$ cat src/rtl/fifo_pkg.sv
// rtl/fifo_pkg.sv - shared pointer widths and Gray/binary conversion helpers for the async FIFO
package fifo_pkg;

  localparam int DEF_ADDR_W = 3;
  localparam int DEF_PTR_W  = DEF_ADDR_W + 1;
  localparam int CONV_W     = 32;

  // Callers zero-extend into CONV_W bits and truncate the result back to their own width.
  function automatic logic [CONV_W-1:0] bin2gray(input logic [CONV_W-1:0] b);
    return b ^ (b >> 1);
  endfunction

  function automatic logic [CONV_W-1:0] gray2bin(input logic [CONV_W-1:0] g);
    logic [CONV_W-1:0] b;
    b = g;
    for (int i = 1; i < CONV_W; i++) begin
      b = b ^ (g >> i);
    end
    return b;
  endfunction

endpackage

$ cat src/rtl/gray2bin_conv.sv
// rtl/gray2bin_conv.sv - parameterised Gray-to-binary conversion as an XOR prefix from the MSB
module gray2bin_conv
  import fifo_pkg::*;
#(
  parameter int W = DEF_PTR_W
) (
  input  logic [W-1:0] gray,
  output logic [W-1:0] bin
);

  for (genvar i = 0; i < W; i++) begin : g_bit
    assign bin[i] = ^gray[W-1:i];
  end

endmodule

$ cat src/rtl/w_ptr_handler.sv
// rtl/w_ptr_handler.sv - write-domain pointer, full/almost-full/level flags and sticky overflow
module w_ptr_handler
  import fifo_pkg::*;
#(
  parameter int ADDR_W    = DEF_ADDR_W,
  parameter int AF_MARGIN = 2
) (
  input  logic              i_wclk,
  input  logic              i_rst_n,
  input  logic              i_wen,
  input  logic [ADDR_W:0]   g_r_ptr_sync,
  output logic [ADDR_W-1:0] o_waddr,
  output logic              o_wmem_en,
  output logic [ADDR_W:0]   g_w_ptr,
  output logic              full_flag,
  output logic              almost_full_flag,
  output logic [ADDR_W:0]   o_wlevel,
  output logic              overflow_err
);

  localparam int PTR_W = ADDR_W + 1;
  localparam int DEPTH = 1 << ADDR_W;
  localparam logic [PTR_W-1:0] AF_THRESH = PTR_W'(DEPTH - AF_MARGIN);

  logic [PTR_W-1:0] w_bin;
  logic [PTR_W-1:0] w_bin_next;
  logic [PTR_W-1:0] w_gnext;
  logic [PTR_W-1:0] r_bin;
  logic [PTR_W-1:0] level_next;
  logic [PTR_W-1:0] full_match;
  logic             wr_accept;

  gray2bin_conv #(.W(PTR_W)) u_r_conv (
    .gray (g_r_ptr_sync),
    .bin  (r_bin)
  );

  assign wr_accept  = i_wen & ~full_flag;
  assign o_wmem_en  = wr_accept;
  assign o_waddr    = w_bin[ADDR_W-1:0];
  assign w_bin_next = wr_accept ? w_bin + PTR_W'(1) : w_bin;
  assign w_gnext    = wr_accept ? PTR_W'(bin2gray(CONV_W'(w_bin_next))) : g_w_ptr;

  // Full in Gray space: writer one lap ahead means the top two bits differ, the rest match.
  assign full_match = {~g_r_ptr_sync[ADDR_W:ADDR_W-1], g_r_ptr_sync[ADDR_W-2:0]};
  assign level_next = w_bin_next - r_bin;

  always_ff @(posedge i_wclk or negedge i_rst_n) begin
    if (!i_rst_n) begin
      w_bin            <= '0;
      g_w_ptr          <= '0;
      full_flag        <= 1'b0;
      almost_full_flag <= 1'b0;
      o_wlevel         <= '0;
      overflow_err     <= 1'b0;
    end else begin
      w_bin            <= w_bin_next;
      g_w_ptr          <= w_gnext;
      full_flag        <= (w_gnext == full_match);
      almost_full_flag <= (level_next >= AF_THRESH);
      o_wlevel         <= level_next;
      overflow_err     <= overflow_err | (i_wen & full_flag);
    end
  end

endmodule

$ cat config.mk
export PLATFORM = ihp-sg13g2
export DESIGN_NAME = w_ptr_handler
export DESIGN_NICKNAME = d
export VERILOG_FILES = /design/src/rtl/fifo_pkg.sv /design/src/rtl/gray2bin_conv.sv /design/src/rtl/w_ptr_handler.sv
export SDC_FILE = /design/constraint.sdc
export NUM_CORES = 1
export LEC_CHECK = 0
export BUFFER_PORTS_ARGS = -buffer_cell sg13g2_buf_2
export CAP_MARGIN = 5
export CORE_AREA = 20 20 83 86
export DETAILED_ROUTE_END_ITERATION = 12
export DIE_AREA = 0 0 103 106
export PLACE_DENSITY = 0.58
export SYNTH_ARGS = -nofsm -noshare
export SYNTH_HDL_FRONTEND = slang
export SYNTH_HIERARCHICAL = 1
export SYNTH_SLANG_ARGS = --single-unit
$ cat constraint.sdc
create_clock -name i_wclk -period 2.2 [get_ports i_wclk]
set_input_delay 0.66 -clock i_wclk [delete_from_list [all_inputs] [get_ports i_wclk]]
set_output_delay 0.66 -clock i_wclk [all_outputs]
set_load 0.005 [all_outputs]
# [After elaboration in Yosys (flattened, before gate mapping)]
# Cells that the tools add are included.
[totals] ff_bits=15 latchBits=0 mem_bits_rw=0 rom_bits=0 input_bits=7 out_inout_bits=15 elab_cells=21 memories=0
[op_classes] add_sub_neg=2 mul=0 n_div=0 order_cmp=1 n_eq_ne=1 n_shift=0 n_mux=2 bitwise_logic=6 n_reduce_logical=3
[op_table] op="4-bit 2-to-1 mux" count=2
[op_table] op="4-bit by 1-bit adder with 4-bit output, second input constant" count=1
[op_table] op="4-bit == test" count=1
[op_table] op="4-bit by 3-bit greater-or-equal comparator with 1-bit output, second input constant" count=1
[op_table] op="4-bit parity" count=1
[op_table] op="4-bit subtractor" count=1
[op_table] op="4-bit by 3-bit XOR with 4-bit output" count=1
[op_table] op="3-bit parity" count=1
[op_table] op="1-bit AND" count=2
[op_table] op="2-bit inverter" count=1
[op_table] op="2-bit parity" count=1
[op_table] op="1-bit inverter" count=1
[op_table] op="1-bit OR" count=1

# [Logic depth before layout (Yosys ltp)]
# Gate-level depths: netlist of the first run.
[depth] depth_word=6 mapped_depth=9 mapped_depth_nobuf=8

# [Hierarchy]
# The synthesis of the first run kept the hierarchy.
[by_module_without_submodules] mod="w_ptr_handler" n_inst=1 cells_each=83 area_per_inst_um2=1456.9 seq_area_each_um2=734.8
[by_module_without_submodules] mod="gray2bin_conv" n_inst=1 cells_each=5 area_per_inst_um2=65.3 seq_area_each_um2=0.0

# [Least setup slack after synthesis of the first run]
# No wires, ideal clock.
[synth_timing] path_kind="input -> register" startpoint="input g_r_ptr_sync[2]" endpoint="register almost_full_flag" setup_ns=0.119 t_arrival_ns=1.841 t_required_ns=2.081 setup_slack_ns=0.240 path_stages=9 path_buffers=1 path_cell_list="xor2_1 xor2_1 nor2_1 nor3_1 a221oi_1 buf_1 or3_1 and2_1 a21o_1"
[synth_between] elab_chain_len=3 elab_cells_between_ends=5 cone_classes="1 x add/sub; 1 x order compare; 3 x reduce/logical"
[synth_lines] item="from (decl)" line="w_ptr_handler.sv:11" rtl="input logic [ADDR_W:0] g_r_ptr_sync,"
[synth_lines] item="3-bit parity" line="gray2bin_conv.sv:12" rtl="assign bin[i] = ^gray[W-1:i];"
[synth_lines] item="named net r_bin[1]" line="w_ptr_handler.sv:28" rtl="logic [PTR_W-1:0] r_bin;"
[synth_lines] item="4-bit subtractor" line="w_ptr_handler.sv:46" rtl="assign level_next = w_bin_next - r_bin;"
[synth_lines] item="4-bit by 3-bit greater-or-equal comparator with 1-bit output" line="w_ptr_handler.sv:60" rtl="almost_full_flag <= (level_next >= AF_THRESH);"
[synth_lines] item="to (signal assigned)" line="w_ptr_handler.sv:60"
[synth_lines] item="to (decl)" line="w_ptr_handler.sv:16" rtl="output logic almost_full_flag,"
# The timed path passes the listed nets, and every way through them passes these cells.

# [Final worst setup path of the first run]
[layout_timing] startpoint="input g_r_ptr_sync[3]" endpoint="register o_wlevel[3]"
[layout_between] elab_chain_len=2 elab_cells_between_ends=4 cone_classes="1 x add/sub; 3 x reduce/logical"
[layout_lines] item="2-bit parity" line="gray2bin_conv.sv:12"
[layout_lines] item="named net r_bin[2]" line="w_ptr_handler.sv:28"
[layout_lines] item="4-bit subtractor" line="w_ptr_handler.sv:46"
[layout_lines] item="named net level_next[3]" line="w_ptr_handler.sv:29" rtl="logic [PTR_W-1:0] level_next;"
[layout_lines] item="to (signal assigned)" line="w_ptr_handler.sv:61" rtl="o_wlevel <= level_next;"
[layout_lines] item="to (decl)" line="w_ptr_handler.sv:17" rtl="output logic [ADDR_W:0] o_wlevel,"
# The timed path passes the listed nets, and every way through them passes these cells.

==> flow_summary.ini, run 1 <==
[status]
status = finished clean

[timing]
worst_pin_slew_ns = 0.2588
fin_setup_tns_ns = 0
fin_crit_ns = 1.942
slew_headroom = 0.8968
finalSetupViolations = 0
drv_fanout = 0
rsz0062_at_grt = false
final-max-slew-violation-count = 0
timing.fmax_mhz = 514.9
skew_ns = 0.005041
hold_violations = 0
post-route-period-util = 0.8829

[power]
pwr-share-seq = 0.500
intPower_mw = 0.8745
p_sw_frac = 0.2934
powerDensity_nw_per_um2 = 709.1
power.share.clock = 0.087
p_sw_mw = 0.3631
ir_worst_vdd_uv = 7084
power_mw = 1.238
p_leak_nw = 135.5
pwr-share-comb = 0.412

[critical_path]
r2r_start = full_flag
r2r_slack_ns = 0.82
endpoint_kind = flop
cp-start-kind = input port
critPathRequiredTime_ns = 2.26
critical_path_class = in -> reg
crit_fanout = 8
arrival_ns = 2.00
regToRegEndpoint = almost_full_flag
rr_worst_depth = 7

[clock_tree]
ctsHoldBuffers = 0
clk_pin_slew_ns = 0.05
clkLatencyLatePin_ns = 0.19
clock_sinks = 15
cts_resized = 0
cts_made_buffers = 5
cts_buffer_depth = 2
cts_setup_buffers = 0
cts_max_level = 2
root_buffer = buf_2
cts_tree = built

[hold_path]
hp-class = reg -> reg
whs_path_depth = 1
min_to = overflow_err
hold_path.startpoint = overflow_err

[cells_and_area]
antenna_cells = 0
finalCoreUtilization = 0.4625
area_delta_synth_final_pct = 14.66
drive_above_1_share = 0.2478
nNetsFinal = 121
finish.instance_area_um2 = 1745
finalNonFillerCells = 113

[logic_synthesis]
ys_seq_elements = 15
synth_area_um2 = 1522
syn_area_per_cell_um2 = 17.30
syn_nets = 95
ys_seq_area_frac = 0.4827
synth_cells = 88
yosys_warnings = 4
synth_cell_types = 24

[placement]
place_area_um2 = 1695
hpwl_mm = 2.083
routabilityCongestion = 0.4835
place_inst = 107
io_buffers = 21

[drt]
wl_metal2_mm = 1.376
antenna_left = 0
dr.pass1.iters = 4
wl_metal3_mm = 1.234
via_per_inst = 5.673
drc_errors = 0
drtIter0Drc = 39
vias = 641
wl_metal4_um = 23
wl_per_cell_um = 23.32
drt_wl_total_mm = 2.635

[die]
fp-row-count = 16
tapCellCount = 0
initial_core_util = 0.4034
num_io_pins = 22
dieArea_um2 = 10920
die_y_um = 106
fp.coreArea_um2 = 3774
chipWidth_um = 103

[global_routing]
grt_overflow_total = 0
grt_pass1_wl_mm = 4.507
grt_pass1_vias = 734
grt_util_all_layers = 0.03930
grt_max_degree = 9
antenna_found_initial = 0

[job]
maxCapViolCount = 0
[area by class of cell]
class | count | area (um^2)
sequential | 15 | 734.8
multi-input combinational | 63 | 709.4
fill | 228 | 2029
clock buffer | 5 | 45.36
timing repair buffer | 27 | 234.1
inverter | 2 | 16.33
clock inverter | 1 | 5.443
[power groups by stage]
stage	Sequential, mW	Combinational (mW)	Clock (mW)
6_report	0.619	0.510	0.108
5_1_grt	0.631	0.580	0.123
4_1_cts	0.622	0.524	0.111
3_5_place_dp	0.628	0.520	0
3_3_place_gp	0.624	0.513	0
2_1_floorplan	0.613	0.368	0
[metrics by stage]
stage          hold slack, ns  worst slack, ns
2_1_floorplan          0.2728           0.2396
3_3_place_gp           0.2725           0.1398
3_5_place_dp           0.2745          0.06802
4_1_cts                0.2870           0.2571
5_1_grt                0.3027          0.07464
6_report               0.2846           0.2577
[cells in the final DEF, fill, tap and decap left out]
cell type	count
dfrbpq_1	15
and3_1	1
nor2b_1	4
mux2_1	1
inv_1	2
a221oi_1	2
o21ai_1	5
nand2_1	8
or2_1	1
nor3_1	2
nor4_1	1
nand3_1	1
a21o_1	2
and2_1	1
buf_2	26
or3_1	1
a22oi_1	1
xnor2_1	12
buf_1	6
a21oi_1	3
inv_4	1
nor2_1	6
nand2b_2	1
xor2_1	10
[cells in the mapped netlist]
cell type   n  area (um^2)
a21o_1      2        25.40
a21oi_1     3        27.22
a221oi_1    2        29.03
a22oi_1     1        10.85
and2_1      1        9.072
and3_1      1        12.70
buf_1       6        43.55
buf_2       2        18.14
dfrbpq_1   15        734.8
inv_1       1        5.443
inv_4       1        10.89
mux2_1      1        18.14
nand2_1     8        58.06
nand2b_2    1        14.52
nand3_1     1        9.072
nor2_1      6        43.55
nor2b_1     4        36.29
nor3_1      2        18.14
nor4_1      1        10.89
o21ai_1     5        45.36
or2_1       1        9.072
or3_1       1        12.70
xnor2_1    12        174.2
xor2_1     10        145.2
[worst max-delay path, cell delays in order]
cell	delay, ns
buf_2	0.08
xor2_1	0.18
xnor2_1	0.22
nor2b_1	0.13
a22oi_1	0.10
a221oi_1	0.14
buf_1	0.18
nand2_1	0.09
a21oi_1	0.11
xnor2_1	0.10
[cell families after synthesis]
group / after synthesis / synth area share
buffers and inverters: 10 / 0.05125
and+or+nand+nor: 27 / 0.1538
AOI/OAI and AO/OA: 13 / 0.09056
DFF: 15 / 0.4827
muxes: 1 / 0.01192
xor gates and xnor gates: 22 / 0.2098
[how the worst max path moves through the flow]
stage / start / end
2_1_floorplan: g_r_ptr_sync[2] / almost_full_flag
3_3_place_gp: g_r_ptr_sync[3] / almost_full_flag
3_5_place_dp: g_r_ptr_sync[3] / o_wlevel[3]
4_1_cts: g_r_ptr_sync[3] / o_wlevel[3]
5_1_grt: g_r_ptr_sync[3] / o_wlevel[3]
6_report: g_r_ptr_sync[3] / o_wlevel[3]
[metal layers]
metal   part of all wire  vias up  track usage
Metal5                 0        -            0
Metal4            0.0087        0            0
Metal3              0.47        8      0.06353
Metal2              0.52      288      0.09885
Metal1                 -      345            -
[flip-flops by register name, indices dropped and copies added, names as in the netlist]
register	cells
g_w_ptr	4
o_wlevel	4
w_bin	4
almost_full_flag	1
full_flag	1
overflow_err	1
Note: power is estimated with default switching activity, not from simulation.
==> inputs of run 2 (changes only) <==
Settings changed: PLACE_DENSITY 0.58 to not set.
==> flow_summary.ini, run 2 (synthesis gave the netlist of run 1 again) <==
[global_routing]
antenna_found_initial = 0
grt_util_metal3 = 0.06452
grt_pass1_wl_mm = 4.212
grt_pass1_vias = 672
metal2_usage = 0.08874
use_metal4 = 0
top_usage_layer = Metal2
grt_overflow_total = 0
grt_util_all_layers = 0.03747
grt_max_degree = 9

[placement]
place_area_um2 = 1695
io_buffers = 21
routabilityCongestion = 0.4834
hpwl_mm = 2.090

[drt]
wl_per_cell_um = 23.24
drt_wl_total_mm = 2.626
dr.pass1.iters = 4
antenna_left = 0
drc_errors = 0
vias = 633
drtIter0Drc = 28
via_per_inst = 5.602

[die]
chipWidth_um = 103
fp-row-count = 16
dieArea_um2 = 10920
die_y_um = 106
tapCellCount = 0
fp.coreArea_um2 = 3774
initial_core_util = 0.4034
num_io_pins = 22

[timing]
fin_crit_ns = 1.926
rsz0062_at_grt = false
drv_fanout = 0
hold_violations = 0
fin_setup_tns_ns = 0
slew_headroom = 0.8989
hold-worst-slack_ns = 0.2846
final-max-slew-violation-count = 0
post-route-period-util = 0.8756
finalSetupViolations = 0
timing.fmax_mhz = 519.1
worst_pin_slew_ns = 0.2536
skew_ns = 0.005484

[status]
status = finished clean

[clock_tree]
clock_sinks = 15
cts_setup_buffers = 0
cts_max_level = 2
cts_made_buffers = 5
cts_tree = built
cts_resized = 0
clk_pin_slew_ns = 0.04
ctsHoldBuffers = 0
root_buffer = buf_2
cts_buffer_depth = 2
clkLatencyLatePin_ns = 0.19

[hold_path]
hp-class = reg -> reg
hold_path.startpoint = overflow_err

[power]
powerDensity_nw_per_um2 = 707.5
intPower_mw = 0.8746
power.share.clock = 0.085
p_sw_frac = 0.2916
power_mw = 1.235
pwr-share-comb = 0.411
p_sw_mw = 0.3601
p_leak_nw = 133.6
ir_worst_vdd_uv = 2721
pwr-share-seq = 0.504

[critical_path]
cp_cell_sequence = buf_2 -> xor2_1 -> xor2_1 -> nor2_1 -> nor3_1 -> a221oi_1 -> buf_1 -> or3_1 -> and2_1 -> a21o_1
critical_path_class = in -> reg
cp-startpoint = g_r_ptr_sync[3]
crit_fanout = 8
max_stage_delay_ns = 0.28
slowest_stage = xor2_1
cp-start-kind = input port
r2r_start = full_flag
arrival_ns = 2.00
endpoint_kind = flop
cp_common_cell = xor2_1
critPathRequiredTime_ns = 2.27

[cells_and_area]
top_regs = g_w_ptr (4), o_wlevel (4), w_bin (4)
layout_common_cells = buf_2 (26), dfrbpq_1 (15), xnor2_1 (12)
nNetsFinal = 121
area_delta_synth_final_pct = 14.66
antenna_cells = 0
final_common_cell = buf_2
finish.instance_area_um2 = 1745
drive_above_1_share = 0.2478

[job]
maxCapViolCount = 0
## run 2: cell counts in the layout (fill, tap and decap cells not counted)
No cell type changed its count.
## run 2: final cells by class
cell class | instances | area [um^2]
Clock buffer | 5 | 45.36
Multi-Input combinational cell | 63 | 709.4
Sequential cell | 15 | 734.8
Timing Repair Buffer | 27 | 234.1
Inverter | 2 | 16.33
Fill cell | 236 | 2029
Clock inverter | 1 | 5.443
## run 2: path summary, 6_finish.rpt
check	to	slack, ns	cells past startpoint
max	almost_full_flag	0.27	10
min	overflow_err	0.28	1
max reg2reg	almost_full_flag	0.82	7
min reg2reg	overflow_err	0.28	1
max in group asynchronous	almost_full_flag	1.19	2
min in group asynchronous	w_bin[2]	0.73	1
## run 2: routing by layer
layer / routed length [um] / up-vias
Metal1: - / 345
Metal2: 1335 / 280
Metal3: 1255 / 8
Metal4: 35 / 0
Metal5: 0 / -
## run 2: per-stage QoR
stage / utilization / cells / worst slack [ns]
2_1_floorplan: - / 88 / 0.2396
3_3_place_gp: 0.4490 / 107 / 0.1470
3_5_place_dp: 0.4490 / 107 / 0.1131
4_1_cts: 0.4625 / 113 / 0.3062
5_1_grt: 0.4625 / 113 / 0.1692
6_report: 0.4625 / 113 / 0.2737
## run 2: worst max-delay path, delay by kind of cell
family / cells / cell delay [ns]
buffers and inverters: 2 / 0.23
xor gates and xnor gates: 2 / 0.45
AOI/OAI and AO/OA: 2 / 0.19
and+or+nand+nor: 4 / 0.47
## run 2: power groups by stage
stage	combinational (mW)	clock (mW)	sequential (mW)
floorplan	0.368	0	0.613
global placement	0.509	0	0.624
detailed placement	0.516	0	0.629
CTS	0.520	0.108	0.624
global route	0.572	0.120	0.635
finish	0.507	0.105	0.622
==> inputs of run 3 (changes only) <==
Settings changed: CTS_BUF_LIST set to sg13g2_buf_8 sg13g2_buf_16.
Clock period 2.2 ns to 2 ns, I/O delays scaled along.
==> flow_summary.ini, run 3 (synthesis gave the netlist of run 1 again) <==
[status]
status = finished clean

[cells_and_area]
layout_common_cells = buf_2 (21), dfrbpq_1 (15), xnor2_1 (12), buf_1 (12), xor2_1 (10)
drive_above_1_share = 0.2353
nNetsFinal = 127
top_regs = g_w_ptr (4), o_wlevel (4), w_bin (4)
area_delta_synth_final_pct = 22.29
final_common_cell = buf_2
antenna_cells = 0
finalCoreUtilization = 0.4933

[timing]
timing.fmax_mhz = 545.6
post-route-period-util = 0.9164
final-max-slew-violation-count = 0
worst_pin_slew_ns = 0.2386
skew_ns = 0.001579
hold_violations = 0
fin_setup_tns_ns = 0
hold-worst-slack_ns = 0.2789
finalSetupViolations = 0
slew_headroom = 0.9048
drv_fanout = 0
rsz0062_at_grt = false
fin_crit_ns = 1.833

[clock_tree]
cts_tree = built
cts_resized = 0
clock_sinks = 15
clk_pin_slew_ns = 0.02
cts_made_buffers = 5
root_buffer = buf_8
cts_buffer_depth = 2
clkLatencyLatePin_ns = 0.14
cts_max_level = 2

[critical_path]
endpoint_kind = flop
crit_fanout = 5
rr_worst_depth = 7
endpoint = o_wlevel[3]
cp-startpoint = g_r_ptr_sync[2]
cp-start-kind = input port
critical_path_class = in -> reg
regToRegEndpoint = almost_full_flag
critPathRequiredTime_ns = 2.01
r2r_slack_ns = 0.62
arrival_ns = 1.84
r2r_start = full_flag

[die]
fp.coreArea_um2 = 3774
chipWidth_um = 103
die_y_um = 106
dieArea_um2 = 10920
tapCellCount = 0
fp-row-count = 16
num_io_pins = 22
initial_core_util = 0.4034

[drt]
dr.pass1.iters = 4
wl_per_cell_um = 23.93
via_per_inst = 5.731
drt_wl_total_mm = 2.848
drc_errors = 0
antenna_left = 0
drtIter0Drc = 73
vias = 682

[job]
maxCapViolCount = 0

[placement]
io_buffers = 21
routabilityCongestion = 0.4909
hpwl_mm = 2.202

[power]
ir_worst_vdd_uv = 3905
p_leak_nw = 130.0
power_mw = 1.534
powerDensity_nw_per_um2 = 824.0

[global_routing]
grt_pass1_vias = 725
grt_pass1_wl_mm = 4.500
grt_overflow_total = 0
grt_max_degree = 9
grt_util_all_layers = 0.04007
antenna_found_initial = 0

[hold_path]
hp-class = reg -> reg
[run 3: changes by cell type in the layout (fill, tap and decap cells not counted)]
cell	change
buf_1	+6
buf_8	+5
buf_2	-5
[run 3: worst min path at each step]
stage | from | end | depth (start not counted)
after floorplan | overflow_err | overflow_err | 1
after global placement | overflow_err | overflow_err | 1
after detailed placement | overflow_err | overflow_err | 1
after CTS | overflow_err | overflow_err | 1
after global routing | overflow_err | overflow_err | 1
final | overflow_err | overflow_err | 1
[run 3: what timing repair did]
item,CTS,global route
endpoints found under the setup margin,0,2
setup buffers,0,2
hold buffers,0,0
[run 3: through the flow]
stage / area (um^2) / cells / setup WS, ns
6_report: 1862 / 119 / 0.1673
5_1_grt: 1862 / 119 / 0.01722
4_1_cts: 1847 / 117 / 0.1233
3_5_place_dp: 1724 / 111 / -0.01467
3_3_place_gp: 1724 / 111 / 0.06588
2_1_floorplan: 1522 / 88 / 0.09963
[run 3: worst max-delay path, cell delays in order]
cell and delay (ns):
buf_2 0.07, xor2_1 0.16, xor2_1 0.18, nor2_1 0.11, a22oi_1 0.08, a221oi_1 0.21
buf_1 0.16, nand2_1 0.07, a21oi_1 0.11, xnor2_1 0.10
[run 3: layer usage]
layer	up-vias	global-route usage	routed length, um
Metal1	358	-	-
Metal3	11	0.06386	1322
Metal4	0	0	38
Metal5	-	0	0
Metal2	313	0.1021	1488
[run 3: report_power, final]
group	internal (mW)	switching, mW
clock network	0.185	0.0858
registers	0.628	0.0660
logic	0.294	0.275
total	1.11	0.427
[run 3: area by class of cell]
type	instances	area [um^2]
fill	223	1912
multi-input combinational	63	709.4
sequential	15	734.8
clock inverter	1	5.443
timing repair buffer	33	277.6
inverter	2	16.33
clock buffer	5	117.9
